<file path="src/rtl/fifo_rd_pkg.sv">
// Shared types and constants for the FIFO burst reader.
package fifo_rd_pkg;

  typedef enum logic [1:0] {
    IDLE   = 2'd0,
    ACTIVE = 2'd1,
    DONE   = 2'd2
  } state_e;

  localparam int SKID_DEPTH = 2;
  localparam int OCC_W      = $clog2(SKID_DEPTH + 1);

endpackage

</file>
<file path="src/rtl/fifo_burst_reader_if.sv">
// FIFO read port plus the outgoing valid/ready stream, seen from the reader (master) side.
interface fifo_burst_reader_if #(
  parameter int FIFO_WIDTH = 16
);
  logic                  fifo_rd_en;
  logic [FIFO_WIDTH-1:0] fifo_data_out;
  logic                  fifo_empty;
  logic                  fifo_underflow;
  logic [FIFO_WIDTH-1:0] m_data;
  logic                  m_valid;
  logic                  m_ready;

  modport master (
    output fifo_rd_en, m_data, m_valid,
    input  fifo_data_out, fifo_empty, fifo_underflow, m_ready
  );

  modport slave (
    input  fifo_rd_en, m_data, m_valid,
    output fifo_data_out, fifo_empty, fifo_underflow, m_ready
  );
endinterface

</file>
<file path="src/rtl/fifo_rd_skid.sv">
// Two-entry register skid buffer; head is always the oldest word.
module fifo_rd_skid
  import fifo_rd_pkg::*;
#(
  parameter int WIDTH = 16
) (
  input  logic             clk,
  input  logic             rst_n,
  input  logic             push_i,
  input  logic [WIDTH-1:0] data_i,
  input  logic             pop_i,
  output logic [OCC_W-1:0] occ_o,
  output logic [WIDTH-1:0] head_o
);

  logic [WIDTH-1:0] head_q, head_d;
  logic [WIDTH-1:0] tail_q, tail_d;
  logic [OCC_W-1:0] occ_q, occ_d;

  always_comb begin
    head_d = head_q;
    tail_d = tail_q;
    occ_d  = occ_q;
    unique case ({push_i, pop_i})
      2'b10: begin
        if (occ_q == '0) head_d = data_i;
        else             tail_d = data_i;
        if (occ_q != OCC_W'(SKID_DEPTH)) occ_d = occ_q + 1'b1;
      end
      2'b01: begin
        head_d = tail_q;
        occ_d  = occ_q - 1'b1;
      end
      2'b11: begin
        // Occupancy is unchanged; the incoming word lands behind whatever remains.
        if (occ_q == OCC_W'(1)) begin
          head_d = data_i;
        end else begin
          head_d = tail_q;
          tail_d = data_i;
        end
      end
      default: ;
    endcase
  end

  always_ff @(posedge clk or negedge rst_n) begin
    if (!rst_n) begin
      head_q <= '0;
      tail_q <= '0;
      occ_q  <= '0;
    end else begin
      head_q <= head_d;
      tail_q <= tail_d;
      occ_q  <= occ_d;
    end
  end

  assign occ_o  = occ_q;
  assign head_o = head_q;

endmodule

</file>
<file path="src/rtl/fifo_burst_reader.sv">
// Drains burst_len words from a FIFO read port onto a valid/ready stream,
// hiding the FIFO's one-cycle read latency behind a 2-entry skid buffer.
module fifo_burst_reader
  import fifo_rd_pkg::*;
#(
  parameter int FIFO_WIDTH = 16,
  parameter int FIFO_DEPTH = 8,
  parameter int LEN_WIDTH  = 8
) (
  input  logic                 clk,
  input  logic                 rst_n,
  input  logic                 start,
  input  logic [LEN_WIDTH-1:0] burst_len,
  output logic                 busy,
  output logic                 done,
  output logic                 err_underflow,
  fifo_burst_reader_if.master  bus
);

  if (FIFO_DEPTH < 1) begin : g_depth_chk
    $error("fifo_burst_reader: FIFO_DEPTH must be positive");
  end

  state_e               state_q, state_d;
  logic [LEN_WIDTH-1:0] issue_q, issue_d;
  logic [LEN_WIDTH-1:0] deliver_q, deliver_d;
  logic                 inflight_q;
  logic                 err_q, err_d;

  logic [OCC_W-1:0]      occ;
  logic [FIFO_WIDTH-1:0] head;
  logic                  pop;
  logic                  rd_en;
  logic [2:0]            pending;

  // Words already committed to the skid next cycle if nothing more is read.
  assign pop     = (occ != '0) && bus.m_ready;
  assign pending = 3'(occ) + 3'(inflight_q) - 3'(pop);
  assign rd_en   = (state_q == ACTIVE) && (issue_q != '0) && !bus.fifo_empty
                   && (pending < 3'(SKID_DEPTH));

  fifo_rd_skid #(.WIDTH(FIFO_WIDTH)) u_skid (
    .clk    (clk),
    .rst_n  (rst_n),
    .push_i (inflight_q),
    .data_i (bus.fifo_data_out),
    .pop_i  (pop),
    .occ_o  (occ),
    .head_o (head)
  );

  always_comb begin
    state_d   = state_q;
    issue_d   = issue_q;
    deliver_d = deliver_q;
    err_d     = err_q;
    unique case (state_q)
      IDLE: begin
        if (start) begin
          issue_d   = burst_len;
          deliver_d = burst_len;
          err_d     = 1'b0;
          state_d   = (burst_len == '0) ? DONE : ACTIVE;
        end
      end
      ACTIVE: begin
        if (rd_en && issue_q != '0) issue_d = issue_q - 1'b1;
        if (pop && deliver_q != '0) begin
          deliver_d = deliver_q - 1'b1;
          if (deliver_q == LEN_WIDTH'(1)) state_d = DONE;
        end
      end
      DONE:    state_d = IDLE;
      default: state_d = IDLE;
    endcase
    if (state_q != IDLE && bus.fifo_underflow) err_d = 1'b1;
  end

  always_ff @(posedge clk or negedge rst_n) begin
    if (!rst_n) begin
      state_q    <= IDLE;
      issue_q    <= '0;
      deliver_q  <= '0;
      inflight_q <= 1'b0;
      err_q      <= 1'b0;
    end else begin
      state_q    <= state_d;
      issue_q    <= issue_d;
      deliver_q  <= deliver_d;
      inflight_q <= rd_en;
      err_q      <= err_d;
    end
  end

  assign busy           = (state_q != IDLE);
  assign done           = (state_q == DONE);
  assign err_underflow  = err_q;
  assign bus.fifo_rd_en = rd_en;
  assign bus.m_valid    = (occ != '0);
  assign bus.m_data     = head;

endmodule

</file>
<file path="src/flat_wrapper.sv">
// flat-port wrapper written by rule: the top's interface ports become plain ports
module fifo_burst_reader_flat import fifo_rd_pkg::*;
#(
  parameter int FIFO_WIDTH = 16,
  parameter int FIFO_DEPTH = 8,
  parameter int LEN_WIDTH  = 8
)
  (clk, rst_n, start, burst_len, busy, done, err_underflow, bus_fifo_rd_en, bus_m_data, bus_m_valid, bus_fifo_data_out, bus_fifo_empty, bus_fifo_underflow, bus_m_ready);
  fifo_burst_reader_if #(.FIFO_WIDTH(FIFO_WIDTH)) bus_i ();
  input  logic clk;
  input  logic rst_n;
  input  logic start;
  input  logic [LEN_WIDTH-1:0] burst_len;
  output logic busy;
  output logic done;
  output logic err_underflow;
  output wire logic [$bits(bus_i.fifo_rd_en)-1:0] bus_fifo_rd_en;
  output wire logic [$bits(bus_i.m_data)-1:0] bus_m_data;
  output wire logic [$bits(bus_i.m_valid)-1:0] bus_m_valid;
  input wire logic [$bits(bus_i.fifo_data_out)-1:0] bus_fifo_data_out;
  input wire logic [$bits(bus_i.fifo_empty)-1:0] bus_fifo_empty;
  input wire logic [$bits(bus_i.fifo_underflow)-1:0] bus_fifo_underflow;
  input wire logic [$bits(bus_i.m_ready)-1:0] bus_m_ready;
  assign bus_fifo_rd_en = bus_i.fifo_rd_en;
  assign bus_m_data = bus_i.m_data;
  assign bus_m_valid = bus_i.m_valid;
  assign bus_i.fifo_data_out = bus_fifo_data_out;
  assign bus_i.fifo_empty = bus_fifo_empty;
  assign bus_i.fifo_underflow = bus_fifo_underflow;
  assign bus_i.m_ready = bus_m_ready;
  fifo_burst_reader #(.FIFO_WIDTH(FIFO_WIDTH), .FIFO_DEPTH(FIFO_DEPTH), .LEN_WIDTH(LEN_WIDTH)) u_core (.clk(clk), .rst_n(rst_n), .start(start), .burst_len(burst_len), .busy(busy), .done(done), .err_underflow(err_underflow), .bus(bus_i));
endmodule
</file>
<file path="config.mk">
export PLATFORM = asap7
export DESIGN_NAME = fifo_burst_reader_flat
export DESIGN_NICKNAME = d
export VERILOG_FILES = /design/src/rtl/fifo_rd_pkg.sv /design/src/rtl/fifo_burst_reader_if.sv /design/src/rtl/fifo_rd_skid.sv /design/src/rtl/fifo_burst_reader.sv /design/src/flat_wrapper.sv
export SDC_FILE = /design/constraint.sdc
export NUM_CORES = 1
export LEC_CHECK = 0
export BUFFER_PORTS_ARGS = -buffer_cell BUFx3_ASAP7_75t_R
export CORE_MARGIN = 2.5
export CORE_UTILIZATION = 55
export CORNER = TC
export CTS_BUF_LIST = BUFx2_ASAP7_75t_R BUFx4_ASAP7_75t_R BUFx8_ASAP7_75t_R
export DETAILED_ROUTE_END_ITERATION = 16
export GPL_TIMING_DRIVEN = 0
export PLACE_DENSITY = 0.85
export SETUP_SLACK_MARGIN = 5.0
export SYNTH_ARGS = -nofsm -noshare
export SYNTH_HDL_FRONTEND = slang
export SYNTH_HIERARCHICAL = 1
export SYNTH_MINIMUM_KEEP_SIZE = 0
export SYNTH_SLANG_ARGS = --single-unit
</file>
<file path="constraint.sdc">
# times in ps, capacitances in fF
create_clock -name clk -period 790 [get_ports clk]
set_clock_uncertainty 10 [all_clocks]
set_input_delay 79 -clock clk [delete_from_list [all_inputs] [get_ports clk]]
set_output_delay 79 -clock clk [all_outputs]
set_load 2 [all_outputs]
</file>
# Word-level counts from Yosys, hierarchy flattened
# Cells that the tools add are included.
# totals
ff_bits	54
latch_bits	0
ramBits	0
romBits	0
inputBits	30
out_inout_bits	21
word_cells	80
memories	0
# classes
addsub	6
mul	0
div	0
n_lt_le_gt_ge	1
n_eq_ne	16
shifts	0
n_mux	21
bitwise_logic	0
reduce_logical	28
# op_table
op	n
2-to-1 mux 16 bit	4
case mux 16 bit (3 select lines)	1
case mux 16 bit (2 select lines)	1
case mux 8 bit (2 select lines)	2
2-to-1 mux 8 bit	3
inequality test 2 bit, second input constant	9
nonzero test 8 bit	2
subtractor 8 x 1 -> 8 bit, second input constant	2
nonzero test 2 bit	7
AND reduction 3 bit	4
2-to-1 mux 2 bit	5
equality test 8 x 1 -> 1 bit, second input constant	1
logical NOT 8 bit	1
case mux 2 bit (2 select lines)	2
logical AND 1 bit	7
equality test 2 x 1 -> 1 bit, second input constant	3
equality test 2 bit, second input constant	3
AND reduction 2 bit	3
logical NOT 2 bit	2
adder 2 x 1 -> 3 bit	1
less-than comparator 3 x 2 -> 1 bit, second input constant	1
2-to-1 mux 1 bit	3
nonzero test 3 bit	1
subtractor 3 x 1 -> 3 bit	1
other kinds (3)	3

# Logic depth before layout (Yosys ltp)
# Gate-level depths: netlist (run 1).
# logic_depth
ltp_word	8
depth_mapped	8

# Modules after synthesis
# The synthesis (run 1) kept the hierarchy.
# modules_own_cells
mod	n_inst	cells_each	area_per_inst_um2	seq_area_each_um2
fifo_rd_skid	1	192	27.148	12.889
fifo_burst_reader	1	161	21.622	7.582

# Worst setup path before layout (run 1)
# No wires, ideal clock.
# synth_timing
kind	flip-flop to output port
startpoint	reg u_core.u_skid.occ_q[1], in the netlist u_core/u_skid/occ_o[1]
endpoint	out bus_fifo_rd_en
arrival_ps	215.7
required_time_ps	701.0
slack_ps	485.3
path_stages_with_launch	6
n_path_buf	0
path_cell_list	DFFASRHQNx1 > INVx1 > INVx1 > OR4x1 > AND5x2 > AND2x6
# synth_between
elab_chain_len	5
# synth_rtl
element	line_no	source
start: declaration	fifo_rd_skid.sv:18	logic [OCC_W-1:0] occ_q, occ_d;
start signal: assignment	fifo_rd_skid.sv:51	occ_q <= '0;
start signal: assignment	fifo_rd_skid.sv:55	occ_q <= occ_d;
branches (longest 2 deep; another with adder 2 x 1 -> 3 bit)	--	
subtractor 3 x 1 -> 3 bit *	fifo_burst_reader.sv:38	assign pending = 3'(occ) + 3'(inflight_q) - 3'(pop);
less-than comparator 3 x 2 -> 1 bit *	fifo_burst_reader.sv:40	&& (pending < 3'(SKID_DEPTH));
logical AND 1 bit *	fifo_burst_reader.sv:40	
end: declaration	flat_wrapper.sv:17	output wire logic [$bits(bus_i.fifo_rd_en)-1:0] bus_fifo_rd_en;
# Mark *: on every way between the ends.

# Worst setup path in the final report (run 1)
# Same ends and word-level chain as after synthesis.

==> flow_summary.yaml, run 1 <==
floorplan:
  start_util: 0.569
  die_w_um: 14.4
  die_y_um: 14.4
  core-area_um2: 85.8
  fp.dieArea_um2: 208
  io_pins: 51
  rows: 34
drt:
  drt_pass1_iterations: 3
  antenna_left: 0
  wire_per_inst_um: 2.01
  wl_m2_um: 376
  drc: 0
  routed_wl_mm: 1.07
  vias_per_cell: 7.05
  m3WireLength_um: 537
  dr_wl_m4_um: 113
  vias: 3734
  drt_iter0_markers: 132
placed_design:
  port-buffer-count: 50
  gp_congestion: 0.544
  dpl.hpwl_um: 810
  placedInstanceArea_um2: 57.4
cells_and_area:
  area_growth_pct: 18.8
  final_util: 0.675
  multi_input_area_um2: 24.0
  final_area_um2: 57.9
  antennaDiodeCount: 0
  regArea_um2: 20.5
  drive_gt1_frac: 0.387
  fillers: 468
  nNetsFinal: 492
setup_path:
  r2r-start: "u_core/u_skid/occ_o[1]"
  cp-start-kind: "flop"
  crit_chain: "INVx1 > INVx1 > OR4x1 > AND5x2 > AND2x6 > BUFx3"
  r2r_setup_slack_ps: 449
  reg2reg_depth: 7
  cp.arrival_ps: 320
  path_depth: 6
  r2r_end: "u_core/u_skid/head_o[11]"
  endpoint_kind: "primary output"
  worstPathMaxFanout: 6
  critPathMostFrequentCell: "INVx1"
  path_class: "reg2out"
  slowest_delay_ps: 85
  critical_path.top_delay_family: "simple AND/OR/NAND/NOR gates"
  crit_slowest_cell: "DFFASRHQNx1"
  crit_buf_inv: 3
  critPathRequiredTime_ps: 701
timing:
  rsz0062_at_grt: "false"
  max_freq_ghz: 2.44
  worstMarginPinSlew_ps: 172
  hold_viol_final: 0
  post-route-period-util: 0.518
  slew_viol_final: 0
  hold_slack_ps: 23.0
  maxSlewHeadroom: 0.464
  fin_crit_ps: 409
  setup_viol: 0
  tns_ps: 0
power:
  p_comb_frac: 0.590
  power_density_nw_per_um2: 8490
  total_power_w: 0.000492
  p_seq_frac: 0.342
  power.leakage_nw: 43.0
  p_switching_w: 0.000194
  p_int_w: 0.000298
  irDropWorstVdd_uv: 2200
  clkPwrFrac: 0.068
  swShare: 0.394
hold_path:
  hold_path.startpoint: "bus_fifo_data_out[13]"
  min_delay_path_depth: 2
  hold_end: "u_core/u_skid/tail_q[13]"
  hold_path_class: "in2reg"
status:
  status: "finished clean"
global_route:
  overflow: 0
  grt_pass1_vias: 3320
  grt_pass1_wl_mm: 1.68
  grt_max_degree: 55
  grt.total_usage: 0.0605
logic_synthesis:
  synth_area_um2: 48.8
  syn_inst: 353
  ys_ff_latch: 54
  yosysSeqAreaShare: 0.420
  synthFlopType: "DFFASRHQNx1"
  synthArstFlopShare: 1.00
  syn_avg_cell_area_um2: 0.138
  yosys_warnings: 34
  ys_types: 41
clocking:
  clkLatencyLatePin_ps: 59
  cts_buffers: 5
  cts_tree: "built"
  clock_path_buffers: 2
  htreeDepth: 2
  cts_sinks: 54
  root_buffer: "BUFx2"
  ctsHoldBuffers: 0
  path_clk_slew_ps: 48
  post-cts-setup-buffers: 0
  cts_resized: 0
flow_run:
  drv_cap: 0
[synth_stat cells (5+ instances only)]
master / count / area, µm²
OA21x2: 43 / 4.39
AOI21x1: 7 / 0.816
AND2x2: 6 / 0.525
AO21x1: 18 / 1.57
INVx1: 49 / 2.14
BUFx6f: 5 / 0.729
NAND2x1: 38 / 3.32
BUFx2: 9 / 0.656
OR3x1: 26 / 2.27
OA211x2: 31 / 3.62
AND3x1: 11 / 0.962
DFFASRHQNx1: 54 / 20.5
OR4x1: 7 / 0.714
[flip-flops by register name, summed over array words and instances (netlist names)]
name and cells:
u_core/deliver_q 8, u_core/u_skid/head_o 16, u_core/state_q 2, u_core/u_skid/occ_o 2, u_core/issue_q 8, u_core/inflight_q 1
u_core/err_underflow 1, u_core/u_skid/tail_q 16
[per-stage QoR]
step | setup WS, ps | std cells
after detailed placement | 454 | 523
final | 381 | 530
after floorplan | 485 | 405
after CTS | 380 | 530
after global placement | 456 | 523
after global routing | 369 | 530
[metal layers]
metal  up-vias  share of wire  global-route usage
M7           -              0                   0
M6           0              0                   0
M5           0          0.035              0.0166
M4          42           0.11              0.0167
M3         262           0.50               0.123
M2        2039           0.35               0.136
M1        1391              -                   -
[layout make-up]
cell class	count	area share
tap	68	0.0342
inverter	52	0.0423
clock buffer	6	0.00755
clock inverter	1	0.00151
tie	54	0.0408
timing repair buffer	50	0.0755
multi-input combinational	227	0.415
sequential	54	0.353
buffer	18	0.0300
[cell usage in the layout, fill, tap and decap left out, types with 2 or more instances in the layout]
master	netlist	final
OAI21x1	3	3
BUFx3	4	54
AO221x1	3	3
OR3x1	26	26
DFFASRHQNx1	54	54
XOR2x2	3	3
OA21x2	43	43
AND4x2	2	2
NAND2x1	38	38
AOI21x1	7	7
AND3x4	2	2
AO21x1	18	18
OR4x1	7	7
OA211x2	31	31
NOR2x1	3	3
TIEHIx1	2	54
BUFx6f	5	5
BUFx2	9	15
OA222x2	4	4
INVx1	49	49
AND2x2	6	6
AND3x1	11	11
OR2x2	2	2
OAI22x1	2	2
AOI22x1	3	3
[worst max path at each step]
stage	from	end	slack, ps
after floorplan	u_core/u_skid/occ_o[1]	bus_fifo_rd_en	485
after global placement	u_core/u_skid/occ_o[1]	bus_fifo_rd_en	456
after detailed placement	u_core/u_skid/occ_o[1]	bus_fifo_rd_en	454
after CTS	u_core/u_skid/occ_o[1]	bus_fifo_rd_en	380
after global routing	u_core/u_skid/occ_o[1]	bus_fifo_rd_en	369
final	u_core/u_skid/occ_o[1]	bus_fifo_rd_en	381
[logic make-up (layout without fill, tap and decap cells)]
group | Yosys count | count (layout) | synth area share
other | 2 | 54 | 0.00179
buffers and inverters | 70 | 127 | 0.0858
xor gates and xnor gates | 4 | 4 | 0.0132
AOI/OAI and AO/OA | 116 | 116 | 0.264
and+or+nand+nor | 107 | 107 | 0.216
DFF | 54 | 54 | 0.420
[power groups by stage]
| stage | clock, W | combinational (W) | sequential [W] |
|---|---|---|---|
| final | 0.0000334 | 0.000290 | 0.000168 |
| after global routing | 0.0000360 | 0.000303 | 0.000171 |
| after CTS | 0.0000340 | 0.000290 | 0.000168 |
| after detailed placement | 0 | 0.000289 | 0.000171 |
| after global placement | 0 | 0.000285 | 0.000170 |
| after floorplan | 0 | 0.000238 | 0.000167 |
(Power assumes the default switching activity.)
==> run 2: changes to the inputs <==
Settings changed: CORE_UTILIZATION 55 to 54, PLACE_DENSITY 0.85 to 0.87.
Clock period 790 ps to 340 ps, I/O delays scaled along.
==> run 2 against run 1 <==
- the run now ends with negative hold slack unresolved
- first-iteration DRC count shrank 21%
- count of clock-buffer cells in the layout shrank 1
- routed wire length grew 7.7%
- critical path type unchanged
- largest cell class unchanged
- critical path depth shrank 1
==> flow_summary.yaml, run 2 (synthesis results as in run 1) <==
timing:
  hold_slack_ps: -0.853
  fin_crit_ps: 332
  setup_viol: 0
  hold_viol_final: 2
  worstMarginPinSlew_ps: 154
  setup_ws_ps: 8.36
  max_freq_ghz: 3.02
  maxSlewHeadroom: 0.518
  slew_viol_final: 0
  tns_ps: 0
  post-route-period-util: 0.975
  rsz0062_at_grt: "true"
setup_path:
  path_class: "reg2out"
  critPathRequiredTime_ps: 296
  r2r_setup_slack_ps: 18
  cp-start-kind: "flop"
  r2r_end: "u_core/u_skid/head_o[10]"
  reg2reg_depth: 8
  worstPathMaxFanout: 6
  cp.arrival_ps: 288
  crit_start: "u_core/issue_q[2]"
  endpoint_kind: "primary output"
  r2r-start: "u_core/u_skid/occ_o[0]"
placed_design:
  gp_congestion: 0.555
  port-buffer-count: 50
  dpl.hpwl_um: 815
  placedInstanceArea_um2: 57.4
  dpl_worst_slack_ps: 2.67
drt:
  dr_wl_m4_um: 112
  vias: 4057
  drt_iter0_markers: 104
  wl_m2_um: 392
  drt_pass1_iterations: 4
  highest_layer: "M5"
  vias_per_cell: 6.81
  drc: 0
  wire_per_inst_um: 1.92
  antenna_left: 0
  routed_wl_mm: 1.15
  m3WireLength_um: 599
cells_and_area:
  layout_commonest_cell: "BUFx3"
  final_area_um2: 63.0
  fillers: 408
  layout_common_cells: "67 x BUFx3, 66 x BUFx2, 54 x DFFASRHQNx1, 54 x TIEHIx1, 46 x INVx1"
  regArea_um2: 20.5
  final_util: 0.726
  nNetsFinal: 557
  antennaDiodeCount: 0
  drive_gt1_frac: 0.470
  area_growth_pct: 29.1
  multi_input_area_um2: 24.0
floorplan:
  die_w_um: 14.5
  rows: 34
  fp.dieArea_um2: 210
  die_y_um: 14.5
  start_util: 0.562
  io_pins: 51
  core-area_um2: 86.8
global_route:
  grt_max_degree: 46
  grt_pass1_wl_mm: 1.79
  grt.total_usage: 0.0637
  grt_pass1_vias: 3637
  overflow: 0
status:
  violations: "negative hold slack"
  status: "complete, but fails checks"
hold_path:
  hold_path_class: "in2async"
flow_run:
  drv_cap: 0
power:
  p_switching_w: 0.000470
  power_density_nw_per_um2: 18900
  irDropWorstVdd_uv: 5510
  power.leakage_nw: 48.4
  p_int_w: 0.000723
  clkPwrFrac: 0.070
  p_comb_frac: 0.609
  total_power_w: 0.00119
  p_seq_frac: 0.321
  swShare: 0.394
clocking:
  path_clk_slew_ps: 55
  clock_path_buffers: 2
  cts_buffers: 5
  cts_sinks: 54
  htreeDepth: 2
  cts_tree: "built"
  root_buffer: "BUFx2"
  clkLatencyLatePin_ps: 61
-- run 2: cell count changes in the layout (fill, tap and decap cells not counted), sizes merged --
cell / previous run / this run
INV: 53 / 55
BUF: 74 / 138
-- run 2: stage by stage --
stage | std cells | hold slack (ps)
2_1_floorplan | 405 | 2.84
3_3_place_gp | 523 | 52.0
3_5_place_dp | 523 | 51.4
4_1_cts | 585 | 0.326
5_1_grt | 596 | 0.263
6_report | 596 | -0.853
-- run 2: cell type report --
cell class | count | share of cell area
Buffer | 18 | 0.0278
Clock buffer | 5 | 0.00579
Clock inverter | 3 | 0.00394
Inverter | 52 | 0.0396
Multi-Input combinational cell | 227 | 0.381
Sequential cell | 54 | 0.325
Tap cell | 68 | 0.0315
Tie cell | 54 | 0.0375
Timing Repair Buffer | 115 | 0.147
-- run 2: per-layer routing --
layer | track usage | up-vias
M3 | 0.136 | 291
M6 | 0 | 0
M4 | 0.0157 | 40
M7 | 0 | -
M1 | - | 1522
M5 | 0.0164 | 0
M2 | 0.139 | 2204
-- run 2: how the worst max path moves through the flow --
| stage | to | slack (ps) | cells past startpoint |
|---|---|---|---|
| 6_report | bus_fifo_rd_en | 8 | 5 |
| 5_1_grt | bus_fifo_rd_en | 2 | 5 |
| 4_1_cts | bus_fifo_rd_en | 6 | 6 |
| 3_5_place_dp | u_core/u_skid/head_o[15] | 3 | 7 |
| 3_3_place_gp | u_core/u_skid/head_o[9] | 5 | 7 |
| 2_1_floorplan | u_core/u_skid/head_o[1] | 37 | 7 |
-- run 2: power by group through the flow --
stage | combinational [W] | sequential [W] | clock, W
floorplan | 0.000553 | 0.000389 | 0
global placement | 0.000662 | 0.000395 | 0
detailed placement | 0.000671 | 0.000397 | 0
CTS | 0.000707 | 0.000383 | 0.0000845
global route | 0.000756 | 0.000388 | 0.0000891
finish | 0.000726 | 0.000383 | 0.0000839
-- run 2: what timing repair did --
item / 4_1_cts / 5_1_grt
hold buffers: 48 / 5
hold endpoints to repair: 94 / 5
resized for setup: 1 / 3
pin swaps: 3 / 3
setup buffers: 6 / 6
setup endpoints to repair: 11 / 6
-- run 2: worst max-delay path, stage by stage (launching register included) --
cell and delay (ps):
DFFASRHQNx1 79, AND4x2 44, AND3x4 32, NAND3x2 17
AND2x6 32, BUFx3 20
==> run 3: changes to the inputs <==
--- a/config.mk
+++ b/config.mk
@@ -14,3 +14,3 @@
 export GPL_TIMING_DRIVEN = 0
-export PLACE_DENSITY = 0.87
+export PLACE_DENSITY = 0.85
 export SETUP_SLACK_MARGIN = 5.0
==> constraint.sdc (replaced) <==
# times in ps, capacitances in fF
create_clock -name clk -period 340 [get_ports clk]
set_clock_uncertainty 10 [all_clocks]
set_input_delay 68 -clock clk [delete_from_list [all_inputs] [get_ports clk]]
set_output_delay 68 -clock clk [all_outputs]
set_load 2 [all_outputs]
==> run 3 against run 2 <==
- the run ends with negative setup slack unresolved
- count of clock-buffer cells in the layout increased by 2
- maximum frequency decreased by 6.0%
- flip-flop and latch count unchanged
- sequential power about the same
- global-route usage about the same
- total power increased by 1.7%
- sequential share of layout area increased by 1.7 points
- combinational power increased by 0.6%
- utilization decreased by 3.5 points
- die area unchanged
- clock power increased by 19%
- cell count decreased by 8.1%
- critical path type unchanged
- highest routed layer unchanged
==> flow_summary.yaml, run 3 (synthesis results as in run 1) <==
floorplan:
  core-area_um2: 86.8
  io_pins: 51
  fp.dieArea_um2: 210
  start_util: 0.562
  die_y_um: 14.5
  rows: 34
  die_w_um: 14.5
clocking:
  cts_buffers: 5
  path_clk_slew_ps: 52
  root_buffer: "BUFx2"
  htreeDepth: 2
  clock_path_buffers: 2
  ctsHoldBuffers: 0
  clkLatencyLatePin_ps: 61
  cts_tree: "built"
  cts_sinks: 54
cells_and_area:
  final_util: 0.691
  final_area_um2: 59.9
  nNetsFinal: 509
  antennaDiodeCount: 0
  drive_gt1_frac: 0.419
  area_growth_pct: 22.9
  layout_commonest_cell: "BUFx3"
  layout_common_cells: "69 x BUFx3, 54 x DFFASRHQNx1, 54 x TIEHIx1"
power:
  p_switching_w: 0.000470
  p_seq_frac: 0.316
  p_comb_frac: 0.602
  swShare: 0.387
  power_density_nw_per_um2: 20200
  irDropWorstVdd_uv: 5550
  total_power_w: 0.00121
  p_int_w: 0.000743
  clkPwrFrac: 0.082
  power.leakage_nw: 46.2
setup_path:
  cp.arrival_ps: 275
  critPathRequiredTime_ps: 262
  cp-start-kind: "flop"
  path_class: "reg2out"
  worstPathMaxFanout: 6
  endpoint_kind: "primary output"
placed_design:
  dpl.hpwl_um: 811
  port-buffer-count: 50
  dpl_worst_slack_ps: 3.93
  gp_congestion: 0.560
  placedInstanceArea_um2: 57.4
hold_path:
  hold_path_class: "in2reg"
status:
  status: "complete, but fails checks"
  violations: "negative setup slack"
drt:
  wl_m2_um: 404
  dr_wl_m4_um: 136
  wire_per_inst_um: 2.07
  antenna_left: 0
  vias: 3907
  vias_per_cell: 7.13
  drc: 0
  drt_iter0_markers: 150
  routed_wl_mm: 1.13
  m3WireLength_um: 548
  drt_pass1_iterations: 4
timing:
  slew_viol_final: 0
  setup_ws_ps: -12.6
  fin_crit_ps: 353
  worstMarginPinSlew_ps: 172
  setup_viol: 1
  hold_viol_final: 0
  maxSlewHeadroom: 0.461
  post-route-period-util: 1.04
  max_freq_ghz: 2.84
  rsz0062_at_grt: "true"
  hold_slack_ps: 8.90
global_route:
  grt.total_usage: 0.0639
  grt_max_degree: 55
  grt_pass1_vias: 3414
  grt_pass1_wl_mm: 1.78
  overflow: 0
flow_run:
  drv_cap: 0
==> run 3: cell count changes in the layout (fill, tap and decap cells not counted), sizes merged <==
cell / before / now
INV: 55 / 53
BUF: 138 / 92
==> run 3: timing repair <==
item                                   in CTS  in global routing
resized for setup                           7                  4
pin swaps                                   3                  4
setup buffers                              13                  4
endpoints found under the hold margin       0                  0
setup endpoints to repair                  11                 12
==> run 3: final timing paths <==
| path | cells past startpoint | slack, ps | start | endpoint |
|---|---|---|---|---|
| min reg2reg | 1 | 48 | u_core/deliver_q[2] | u_core/deliver_q[2] |
| max in group asynchronous | 1 | 263 | rst_n | u_core/u_skid/tail_q[3] |
| min | 2 | 9 | bus_fifo_data_out[13] | u_core/u_skid/tail_q[13] |
| min in group asynchronous | 1 | 12 | rst_n | u_core/u_skid/head_o[13] |
| max reg2reg | 9 | 12 | u_core/u_skid/occ_o[0] | u_core/u_skid/tail_q[10] |
| max | 5 | -13 | u_core/issue_q[0] | bus_fifo_rd_en |
==> run 3: area by class of cell <==
| type | instances | area, µm² |
|---|---|---|
| flip-flops and latches | 54 | 20.5 |
| plain buffers | 18 | 1.81 |
| tie cells | 54 | 2.36 |
| fillers | 448 | 26.8 |
| clock inverters | 1 | 0.102 |
| clock buffers | 7 | 0.714 |
| repair buffers | 67 | 5.92 |
| inverters | 52 | 2.52 |
| well taps | 68 | 1.98 |
| multi-input cells | 227 | 24.0 |
==> run 3: worst max-delay path, cell delays in order (launching register included) <==
cell,delay [ps]
DFFASRHQNx1,72
AND4x2,43
AND3x4,33
NAND3x2,17
AND2x6,31
BUFx6f,17
==> run 3: routing by layer <==
metal  track usage  up-vias  share of wire
M1               -     1426              -
M2           0.154     2136           0.36
M3           0.119      300           0.48
M4          0.0166       45           0.12
M5          0.0213        0          0.039
M6               0        0              0
M7               0        -              0
==> run 3: power groups by stage <==
stage	clock network, W	registers, W	logic (W)
global route	0.000105	0.000388	0.000761
CTS	0.0000990	0.000382	0.000717
global placement	0	0.000396	0.000662
floorplan	0	0.000389	0.000553
detailed placement	0	0.000398	0.000670
finish	0.0000996	0.000383	0.000730
==> run 3: per-stage QoR <==
stage               instances  TNS, ps
global route              548    -21.5
finish                    548    -12.6
global placement          523        0
floorplan                 405        0
CTS                       544    -11.5
detailed placement        523        0
